<file path="config.mk">
export PLATFORM = asap7
export DESIGN_NAME = sram_port_arbiter
export DESIGN_NICKNAME = d
export VERILOG_FILES = /design/src/rtl/sram_port_arbiter.sv
export SDC_FILE = /design/constraint.sdc
export NUM_CORES = 1
export LEC_CHECK = 0
export ABC_AREA = 1
export BUFFER_PORTS_ARGS = -buffer_cell BUFx2_ASAP7_75t_R
export CAP_MARGIN = 15
export CORE_UTILIZATION = 46
export CORNER = TC
export DETAILED_ROUTE_END_ITERATION = 10
export PLACE_DENSITY = 0.72
export SKIP_LAST_GASP = 1
export SLEW_MARGIN = 20
export SYNTH_ARGS = -nofsm -noshare
export SYNTH_HDL_FRONTEND = slang
export SYNTH_SLANG_ARGS = --single-unit
</file>
<file path="constraint.sdc">
# times in ps, capacitances in fF
create_clock -name clk -period 653 [get_ports clk]
set_input_delay 195.9 -clock clk [delete_from_list [all_inputs] [get_ports clk]]
set_output_delay 195.9 -clock clk [all_outputs]
set_load 5 [all_outputs]
</file>
<file path="src/rtl/sram_port_arbiter.sv">
// Shares one SRAM controller between the MEM-stage data port (D) and the IF-stage
// instruction port (I): fixed D priority with a starvation guard, one command in flight.
module sram_port_arbiter #(
    parameter int ADDR_W       = 32,
    parameter int DATA_W       = 32,
    parameter int LINE_W       = 64,
    parameter int STARVE_LIMIT = 4
) (
    input  logic              clk,
    input  logic              rst,
    input  logic              d_req_rd,
    input  logic              d_req_wr,
    input  logic [ADDR_W-1:0] d_addr,
    input  logic [DATA_W-1:0] d_wdata,
    output logic [LINE_W-1:0] d_rdata,
    output logic              d_ready,
    input  logic              i_req,
    input  logic [ADDR_W-1:0] i_addr,
    output logic [LINE_W-1:0] i_rdata,
    output logic              i_ready,
    output logic              mem_read,
    output logic              mem_write,
    output logic [ADDR_W-1:0] mem_addr,
    output logic [DATA_W-1:0] mem_wdata,
    input  logic [LINE_W-1:0] mem_rdata,
    input  logic              mem_done
);

    typedef enum logic [2:0] {IDLE, BUSY_D, BUSY_I, RESP_D, RESP_I} state_t;

    localparam logic [3:0] LIMIT = 4'(STARVE_LIMIT);

    state_t     state_reg;
    logic [3:0] starve_reg;
    logic       d_pend;
    logic       grant_d;
    logic       grant_i;

    assign d_pend  = d_req_rd | d_req_wr;
    assign d_ready = ~d_pend | (state_reg == RESP_D);
    assign i_ready = ~i_req  | (state_reg == RESP_I);

    // The counter only increments while below LIMIT, so it saturates without wrapping.
    always_comb begin
        grant_d = 1'b0;
        grant_i = 1'b0;
        if (state_reg == IDLE) begin
            if (d_pend && i_req) begin
                if (starve_reg < LIMIT) grant_d = 1'b1;
                else                    grant_i = 1'b1;
            end else if (d_pend) begin
                grant_d = 1'b1;
            end else if (i_req) begin
                grant_i = 1'b1;
            end
        end
    end

    always_ff @(posedge clk or negedge rst) begin
        if (!rst) begin
            state_reg  <= IDLE;
            starve_reg <= '0;
            mem_read   <= 1'b0;
            mem_write  <= 1'b0;
            mem_addr   <= '0;
            mem_wdata  <= '0;
            d_rdata    <= '0;
            i_rdata    <= '0;
        end else begin
            case (state_reg)
                IDLE: begin
                    if (grant_d) begin
                        mem_addr   <= d_addr;
                        mem_wdata  <= d_wdata;
                        mem_write  <= d_req_wr;
                        mem_read   <= ~d_req_wr;
                        starve_reg <= i_req ? starve_reg + 4'd1 : 4'd0;
                        state_reg  <= BUSY_D;
                    end else if (grant_i) begin
                        mem_addr   <= i_addr;
                        mem_read   <= 1'b1;
                        mem_write  <= 1'b0;
                        starve_reg <= 4'd0;
                        state_reg  <= BUSY_I;
                    end
                end
                BUSY_D: begin
                    if (mem_done) begin
                        if (mem_read) d_rdata <= mem_rdata;
                        mem_read  <= 1'b0;
                        mem_write <= 1'b0;
                        state_reg <= RESP_D;
                    end
                end
                BUSY_I: begin
                    if (mem_done) begin
                        i_rdata   <= mem_rdata;
                        mem_read  <= 1'b0;
                        mem_write <= 1'b0;
                        state_reg <= RESP_I;
                    end
                end
                RESP_D, RESP_I: state_reg <= IDLE;
                default: state_reg <= IDLE;
            endcase
        end
    end

endmodule
</file>
==> results.tsv, run 1 <==
stage	metric	value	unit
critical_path	R2R setup slack	240	ps
critical_path	Crit-path slowest cell	AO32x1	
sta	Slew HR	31.7	%
routing	drt via density	5.99	
floorplan	row cnt	64	
global_routing	grt total ovfl	0	
cts	post-CTS resize count	0	
placement	DPL Wire Length	2370	microns
cts	CTS max path bufs	2	
cts	clock tree root driver cell	BUFx4	
floorplan	Die H	19.4	microns
synth	synth top area cells	DFFASRHQNx1, NOR2x1, AO21x1	
synth	area leader, netlist	DFFASRHQNx1	
cells_and_area	nets@finish	1717	
sta	Worst Tran Pin Value	219	ps
global_routing	vias in the first global route	9409	
routing	remaining antenna violation count	0	
global_routing	largest net degree at the start of global routing	82	
sta	Max Clk Rate	2.04	GHz
critical_path	worst r2r dst	starve_reg[2]	
critical_path	CP arrival	294	ps
cts	CTS Buf Count	17	
cts	Clk pin slew, worst setup/hold paths	17	ps
min_path	Hold Startpoint	mem_write	
cts	# hold bufs at CTS	0	
cells_and_area	Multi-input gate area	46.6	sq um
critical_path	reg2reg path depth	6	
cts	Post-CTS Setup Bufs	0	
placement	DP Worst Slack	165	ps
critical_path	nature of the critical path endpoint	primary output	
sta	setup ws final	164	ps
sta	Worst Skew	5.42	ps
cells_and_area	# fillers	1687	
synth	post-synthesis cell area	139	sq um
sta	Final Hold Fails	0	
floorplan	die footprint	375	sq um
sta	Setup TNS	0	ps
floorplan	core area	300	sq um
critical_path	Worst path most repeated cell	BUFx2	
power	final total power	1.95	mW
routing	Vias	10100	
global_routing	first-pass GRT wire length	4770	microns
synth	post-synth top area share	54.6	%
min_path	hold endpoint	mem_write	
synth	Cells after Synth	1012	
cells_and_area	layout cell share with drive strength beyond 1	26.8	%
critical_path	CP top delay family	buffers and inverters	
synth	top-count cell post-synth	INVx1	
critical_path	critical path class	in2out	
sta	Max Slew Vio Count	0	
synth	asr flop ratio synth	100	%
min_path	Min-Delay Path Class	reg2reg	
synth	syn_area_per_cell	0.137	sq um
power	leakage power	114	nW
run_status	outcome	completed	
synth	Main synth FF type	DFFASRHQNx1	
placement	I/O Buffers	361	
critical_path	Worst Path Required	457	ps
critical_path	Crit path depth	4	
cells_and_area	largest registers	d_rdata: 64 flops, i_rdata: 64 flops	
global_routing	GRT Resource Usage Total	10.0	%
sta	Setup Viol. Count Final	0	
cells_and_area	Syn-to-layout area delta	29.5	%
floorplan	io pins	362	
cts	CTS tree	built	
cells_and_area	Post-Layout Inst Area	180	sq um
power	peak supply drop	2690	uV
routing	drt total wl	3120	microns
sta	worst hold margin	57.2	ps
critical_path	crit path max fanout	4	
critical_path	WP buf/inv	3	
sta	RSZ-0062 raised after global routing	no	
cts	clock latency on the worst-skew pair	84	ps
routing	drc violations	0	
critical_path	crit start category	input port	
routing	average wire per standard cell	1.85	microns
cts	CTS HTree Levels	4	
floorplan	die width	19.4	microns
min_path	hold path depth	1	
floorplan	Starting Density	46.3	%
critical_path	critical path's largest stage delay	30	ps
synth	Seq cells post-synth	200	
routing	drt first pass iters	4	
placement	gpl congestion	0.565	
power	power density relative to cell area	10900	nW/um^2
flow_run	max_cap viols	0	
synth	Synth warnings	1	
cells_and_area	total area of sequential cells	75.8	sq um
critical_path	worst-path cell chain	BUFx2, INVx2, AO32x1, BUFx2	
synth	list of most frequent post-synthesis cells	INVx1, DFFASRHQNx1, NOR2x1	
critical_path	Reg-to-Reg Start	state_reg[2]	
cts	clk sinks	200	
sta	Tmin final	489	ps
synth	count of cell types in the netlist	25	
cells_and_area	ANT cells	0	
sta	Final period util	75.0	%
synth	sequential area share after synthesis	54.6	%
routing	drt first-iter violations	280	
placement	Post-DP Area	175	sq um
[metrics by stage]
stage | std cells | utilization [%]
after floorplan | 1211 | -
after global placement | 1660 | 58.4
after detailed placement | 1660 | 58.4
final | 1691 | 60.0
after global routing | 1691 | 60.0
after CTS | 1691 | 60.0
[logic make-up (layout without fill, tap and decap cells)]
| logic type | Yosys count | count (layout) | share of synthesized area, % |
|---|---|---|---|
| buffers and inverters | 323 | 675 | 11.7 |
| AOI/OAI and AO/OA | 270 | 270 | 19.4 |
| xor gates and xnor gates | 1 | 1 | 0.116 |
| DFF | 200 | 200 | 54.6 |
| other | 1 | 200 | 0.0315 |
| and+or+nand+nor | 217 | 217 | 14.1 |
[per-layer routing]
metal | GRT usage [%] | wire [microns] | up-vias
M1 | - | - | 3879
M2 | 23.3 | 1140 | 5319
M3 | 17.4 | 1300 | 752
M4 | 6.30 | 516 | 178
M5 | 3.15 | 166 | 0
M6 | 0 | 0 | 0
M7 | 0 | 0 | -
[worst register-to-register path: cells and delay by family (launching register included)]
kind	cells	stage delay (ps)
buffers and inverters	2	126
and+or+nand+nor	3	151
DFF	1	85
AOI/OAI and AO/OA	1	28
[placed cells by master, fill, tap and decap left out, types with 2 or more instances in the layout]
cell type    instances
AND2x2               2
AO21x1             163
AOI21x1              2
BUFx10              17
BUFx2              364
BUFx3                5
BUFx6f               7
DFFASRHQNx1        200
INVx1              267
INVx2                2
INVx3                4
INVx4                2
INVx5                2
NAND2x1             12
NAND2x2              3
NOR2x1             193
NOR2x2               3
OAI21x1             99
OAI22x1              3
TIEHIx1            200
[how the worst max path moves through the flow]
stage | from | end | slack [ps]
detailed placement | d_req_wr | d_ready | 165
global placement | d_req_wr | d_ready | 166
CTS | d_req_wr | d_ready | 165
floorplan | d_req_wr | d_ready | 185
finish | d_req_wr | d_ready | 164
global route | d_req_wr | d_ready | 161
[cell type report]
| class | count | share of cell area, % |
|---|---|---|
| clock inverters | 9 | 0.592 |
| repair buffers | 374 | 15.6 |
| flip-flops and latches | 200 | 42.2 |
| inverters | 270 | 6.60 |
| clock buffers | 22 | 2.13 |
| well taps | 128 | 2.08 |
| tie cells | 200 | 4.87 |
| multi-input cells | 488 | 26.0 |
[power breakdown]
part           leakage (nW)  internal, mW  switching, mW
logic                  73.9         0.356          0.690
clock network          6.56         0.126          0.132
registers              33.2         0.583         0.0670
total                   114          1.06          0.890
No activity file was read; power rests on OpenSTA's default activity.
==> inputs of run 2 (changes only) <==
- PLACE_DENSITY: 0.72 -> 0.75
- clock period: 653 -> 410 ps (I/O delays scaled with it)
==> run 2 against run 1 <==
Net effect: via count rose by 1.1%; clock skew increased by 0.63 ps; first-iteration DRC count shrank 15%; register-to-register slack worse by 180 ps; clock power rose by 70%; sequential power increased by 60%; critical path type is now reg2out.
==> results.tsv, run 2 (synthesized netlist as in run 1, its figures left out) <==
stage	metric	value	unit	change
cts	CTS tree	built		unchanged
routing	uppermost routed layer	M5		unchanged
sta	Worst Tran Pin Value	211	ps	was 219 ps
cells_and_area	largest registers	d_rdata: 64 flops, i_rdata: 64 flops		unchanged
cts	CTS HTree Levels	4		unchanged
critical_path	R2R setup slack	57	ps	was 240 ps
critical_path	crit path max fanout	5		was 4
sta	worst hold margin	54.3	ps	was 57.2 ps
critical_path	Worst Path Required	287	ps	was 457 ps
cells_and_area	nets@finish	1724		was 1717
floorplan	Starting Density	46.3	%	unchanged
routing	M2 wire length	1150	microns	was 1140 microns
routing	M4 routed WL	517	microns	was 516 microns
routing	drt first-iter violations	239		was 280
critical_path	worst r2r dst	mem_wdata[18]		was starve_reg[2]
cts	clock tree root driver cell	BUFx4		unchanged
power	power density relative to cell area	17300	nW/um^2	was 10900 nW/um^2
routing	average wire per standard cell	1.84	microns	was 1.85 microns
cells_and_area	total area of sequential cells	75.8	sq um	unchanged
sta	Worst Skew	6.06	ps	was 5.42 ps
cts	# hold bufs at CTS	0		unchanged
critical_path	crit start category	register		was input port
floorplan	die footprint	375	sq um	unchanged
critical_path	nature of the critical path endpoint	primary output		unchanged
critical_path	critical path class	reg2out		was in2out
routing	drt total wl	3130	microns	was 3120 microns
routing	Vias	10200		was 10100
critical_path	CP arrival	265	ps	was 294 ps
cells_and_area	commonest cells after routing, fill and taps aside	BUFx2, INVx1, DFFASRHQNx1, TIEHIx1, NOR2x1		unchanged
cells_and_area	# fillers	1640		was 1687
sta	Max Slew Vio Count	0		unchanged
cts	CTS max path bufs	2		unchanged
sta	Slew HR	34.2	%	was 31.7%
flow_run	max_cap viols	0		unchanged
cts	Clk pin slew, worst setup/hold paths	21	ps	was 17 ps
critical_path	Reg-to-Reg Start	state_reg[2]		unchanged
routing	drt via density	6.03		was 5.99
min_path	hold endpoint	mem_wdata[27]		was mem_write
cts	CTS Buf Count	17		unchanged
run_status	outcome	completed		unchanged
cells_and_area	ANT cells	0		unchanged
global_routing	largest net degree at the start of global routing	71		was 82
min_path	Hold Startpoint	d_wdata[27]		was mem_write
cells_and_area	layout cell share with drive strength beyond 1	27.2	%	was 26.8%
routing	drc violations	0		unchanged
critical_path	critical path's largest stage delay	83	ps	was 30 ps
sta	setup ws final	21.8	ps	was 164 ps
cells_and_area	commonest non-fill, non-tap cell in the layout	BUFx2		unchanged
critical_path	reg2reg path depth	7		was 6
sta	Tmin final	388	ps	
power	peak supply drop	4290	uV	was 2690 uV
global_routing	GRT Resource Usage Total	10.1	%	was 10.0%
placement	I/O Buffers	361		unchanged
sta	RSZ-0062 raised after global routing	no		unchanged
routing	remaining antenna violation count	0		unchanged
critical_path	worst-path cell chain	INVx1, AO32x1, BUFx2		was BUFx2, INVx2, AO32x1, BUFx2
sta	Final period util	94.7	%	
min_path	Min-Delay Path Class	in2reg		was reg2reg
cts	post-CTS resize count	0		unchanged
routing	DR WL M3	1300	microns	about the same
critical_path	CP top delay family	flip-flops		was buffers and inverters
placement	DPL Wire Length	2410	microns	was 2370 microns
placement	gpl congestion	0.573		was 0.565
placement	DP Worst Slack	61.4	ps	was 165 ps
cts	Post-CTS Setup Bufs	0		unchanged
floorplan	io pins	362		unchanged
floorplan	row cnt	64		unchanged
cells_and_area	Util after Layout	60.7	%	was 60.0%
sta	Max Clk Rate	2.58	GHz	
min_path	hold path depth	2		was 1
cts	clk sinks	200		unchanged
critical_path	Crit-path slowest cell	DFFASRHQNx1		was AO32x1
sta	Setup TNS	0	ps	unchanged
global_routing	vias in the first global route	9704		was 9409
floorplan	Die H	19.4	microns	unchanged
cts	clock latency on the worst-skew pair	86	ps	was 84 ps
power	final total power	3.15	mW	was 1.95 mW
global_routing	grt total ovfl	0		unchanged
global_routing	first-pass GRT wire length	4860	microns	was 4770 microns
floorplan	core area	300	sq um	unchanged
cells_and_area	Syn-to-layout area delta	31.1	%	was 29.5%
floorplan	die width	19.4	microns	unchanged
routing	drt first pass iters	4		unchanged
critical_path	WP buf/inv	2		was 3
power	leakage power	116	nW	was 114 nW
sta	Setup Viol. Count Final	0		unchanged
sta	Final Hold Fails	0		unchanged
cells_and_area	Multi-input gate area	46.6	sq um	unchanged
==> run 2: cell count changes in the layout (fill, tap and decap cells not counted) <==
| cell | change |
|---|---|
| BUFx6f | +6 |
| CKINVDCx6p67 | -1 |
| INVx6 | -1 |
| BUFx3 | +1 |
| INVx8 | +1 |
| CKINVDCx5p33 | +5 |
| BUFx2 | -3 |
| INVx4 | +2 |
| INVx3 | -3 |
| BUFx10 | +1 |
==> run 2: power breakdown <==
part	leakage, nW	switching [mW]	total (mW)	internal (mW)
combinational	75.4	1.10	1.68	0.572
sequential	33.2	0.107	1.04	0.928
clock	7.22	0.230	0.439	0.209
total	116	1.44	3.15	1.71
==> run 2: per-layer routing <==
metal	vias up	GRT usage, %
M1	3894	-
M2	5371	24.1
M3	806	17.9
M4	169	5.57
M5	0	2.92
M6	0	0
M7	-	0
==> run 2: worst register-to-register path: cells and delay by family, from the launching register on <==
kind / cells / stage delay, ps
and+or+nand+nor: 4 / 146
DFF: 1 / 84
buffers and inverters: 2 / 83
AOI/OAI and AO/OA: 1 / 20
==> run 2: per-stage QoR <==
step           cells  instance area (sq um)
2_1_floorplan   1211                    147
3_3_place_gp    1667                    176
3_5_place_dp    1667                    176
4_1_cts         1699                    182
5_1_grt         1699                    182
6_report        1699                    182
==> run 2: area by class of cell <==
cell class / instances / area share (%)
Sequential cell: 200 / 41.7
Tie cell: 200 / 4.81
Clock inverter: 12 / 1.27
Tap cell: 128 / 2.05
Multi-Input combinational cell: 488 / 25.6
Clock buffer: 20 / 2.10
Timing Repair Buffer: 381 / 15.9
Inverter: 270 / 6.52
==> run 2: how the worst max path moves through the flow <==
stage | startpoint | endpoint | slack (ps) | cells after the start
finish | state_reg[1] | d_ready | 22 | 3
global route | state_reg[1] | d_ready | 12 | 3
CTS | state_reg[1] | d_ready | 21 | 3
detailed placement | i_req | mem_addr[25] | 61 | 7
global placement | i_req | mem_addr[25] | 66 | 7
floorplan | d_req_wr | d_ready | 88 | 3
==> inputs of run 3 (changes only) <==
- GPL_TIMING_DRIVEN: default -> 0
==> run 3 against run 2 <==
Net effect: sequential cell count unchanged; largest cell class unchanged; power grew 0.44%; first-iteration DRC count is 29% lower; largest power group unchanged; clock skew is 0.19 ps higher.
==> results.tsv, run 3 (synthesized netlist as in run 1, its figures left out) <==
stage	metric	value	unit	change
run_status	outcome	completed		unchanged
cells_and_area	total area of sequential cells	75.8	sq um	unchanged
cts	CTS tree	built		unchanged
placement	dpl cells	1700		was 1667
global_routing	grt total ovfl	0		unchanged
sta	worst hold margin	36.8	ps	was 54.3 ps
placement	gpl congestion	0.573		about the same
sta	Final Hold Fails	0		unchanged
floorplan	die footprint	375	sq um	unchanged
sta	Setup Viol. Count Final	0		unchanged
cells_and_area	commonest cells after routing, fill and taps aside	BUFx2, INVx1, DFFASRHQNx1, TIEHIx1, NOR2x1		unchanged
critical_path	CP arrival	257	ps	was 265 ps
cells_and_area	Syn-to-layout area delta	32.3	%	was 31.1%
global_routing	first-pass GRT wire length	4960	microns	was 4860 microns
placement	I/O Buffers	359		was 361
routing	Vias	10300		was 10200
cts	Post-CTS Setup Bufs	0		unchanged
cells_and_area	commonest non-fill, non-tap cell in the layout	BUFx2		unchanged
cells_and_area	Multi-input gate area	46.6	sq um	unchanged
placement	DPL Wire Length	2550	microns	was 2410 microns
sta	Worst Tran Pin Value	195	ps	was 211 ps
cts	CTS Buf Count	17		unchanged
critical_path	crit path max fanout	5		unchanged
cts	clk sinks	200		unchanged
sta	Final period util	92.7	%	was 94.7%
critical_path	critical path class	reg2out		unchanged
floorplan	core area	300	sq um	unchanged
cts	post-CTS resize count	0		unchanged
cells_and_area	nets@finish	1757		was 1724
cells_and_area	ANT cells	0		unchanged
routing	drc violations	0		unchanged
global_routing	vias in the first global route	9806		was 9704
cells_and_area	largest registers	d_rdata: 64 flops, i_rdata: 64 flops		unchanged
cells_and_area	layout cell share with drive strength beyond 1	28.7	%	was 27.2%
sta	RSZ-0062 raised after global routing	no		unchanged
sta	setup ws final	30.1	ps	was 21.8 ps
power	final total power	3.16	mW	was 3.15 mW
floorplan	die width	19.4	microns	unchanged
critical_path	crit start category	register		unchanged
global_routing	GRT Resource Usage Total	10.5	%	was 10.1%
floorplan	row cnt	64		unchanged
global_routing	largest net degree at the start of global routing	85		was 71
placement	DP Worst Slack	68.8	ps	was 61.4 ps
power	power density relative to cell area	17200	nW/um^2	was 17300 nW/um^2
cts	CTS HTree Levels	4		unchanged
sta	Slew HR	39.1	%	was 34.2%
placement	Post-DP Area	178	sq um	was 176 sq um
critical_path	Worst Path Required	287	ps	about the same
routing	average wire per standard cell	1.85	microns	was 1.84 microns
floorplan	io pins	362		unchanged
cells_and_area	Non-Filler Instances	1732		was 1699
routing	drt first-iter violations	170		was 239
routing	drt total wl	3200	microns	was 3130 microns
cts	Clk pin slew, worst setup/hold paths	20	ps	was 21 ps
cts	CTS max path bufs	2		unchanged
flow_run	max_cap viols	0		unchanged
cells_and_area	# fillers	1722		was 1640
sta	Worst Skew	6.25	ps	was 6.06 ps
cts	clock latency on the worst-skew pair	87	ps	was 86 ps
routing	drt via density	5.94		was 6.03
sta	Max Slew Vio Count	0		unchanged
min_path	Min-Delay Path Class	in2async		was in2reg
power	peak supply drop	4360	uV	was 4290 uV
sta	Tmin final	380	ps	was 388 ps
power	leakage power	119	nW	was 116 nW
floorplan	Starting Density	46.3	%	unchanged
floorplan	Die H	19.4	microns	unchanged
routing	drt first pass iters	4		unchanged
cts	# hold bufs at CTS	0		unchanged
sta	Max Clk Rate	2.63	GHz	was 2.58 GHz
cells_and_area	Util after Layout	61.3	%	was 60.7%
critical_path	nature of the critical path endpoint	primary output		unchanged
cts	clock tree root driver cell	BUFx4		unchanged
sta	Setup TNS	0	ps	unchanged
routing	remaining antenna violation count	0		unchanged
cells_and_area	Post-Layout Inst Area	184	sq um	was 182 sq um
-- run 3: cell count changes in the layout (fill, tap and decap cells not counted), sizes merged --
cell,change
BUF,+34
CKINVDC,-3
INV,+2
-- run 3: area by class of cell --
cell class	instances	area share [%]
Inverter	270	6.46
Clock inverter	11	0.834
Tap cell	128	2.03
Buffer	53	2.38
Sequential cell	200	41.3
Clock buffer	21	2.05
Tie cell	200	4.76
Timing Repair Buffer	361	14.8
Multi-Input combinational cell	488	25.4
-- run 3: critical path: stages (launching register included) --
cell and delay [ps]:
DFFASRHQNx1 81, INVx1 26, AO32x1 34, BUFx2 29
-- run 3: power breakdown --
group	total [mW]	switching [mW]	internal (mW)
logic	1.71	1.12	0.593
registers	1.03	0.102	0.929
clock network	0.424	0.223	0.202
total	3.16	1.44	1.72
-- run 3: path summary, 6_finish.rpt --
kind,startpoint,end,slack (ps),depth (start not counted)
max reg2reg,state_reg[1],i_rdata[52],110,7
max in group asynchronous,rst,starve_reg[1],238,2
min,rst,d_rdata[19],37,1
min in group clk,d_wdata[8],mem_wdata[8],53,2
min reg2reg,mem_write,mem_write,56,1
max,state_reg[1],d_ready,30,3
-- run 3: per-layer routing --
| layer | routed length [microns] | part of all wire, % | global-route usage, % |
|---|---|---|---|
| M3 | 1400 | 44 | 19.1 |
| M7 | 0 | 0 | 0 |
| M2 | 1070 | 33 | 23.3 |
| M4 | 570 | 18 | 6.66 |
| M5 | 163 | 5.1 | 3.19 |
| M6 | 0 | 0 | 0 |
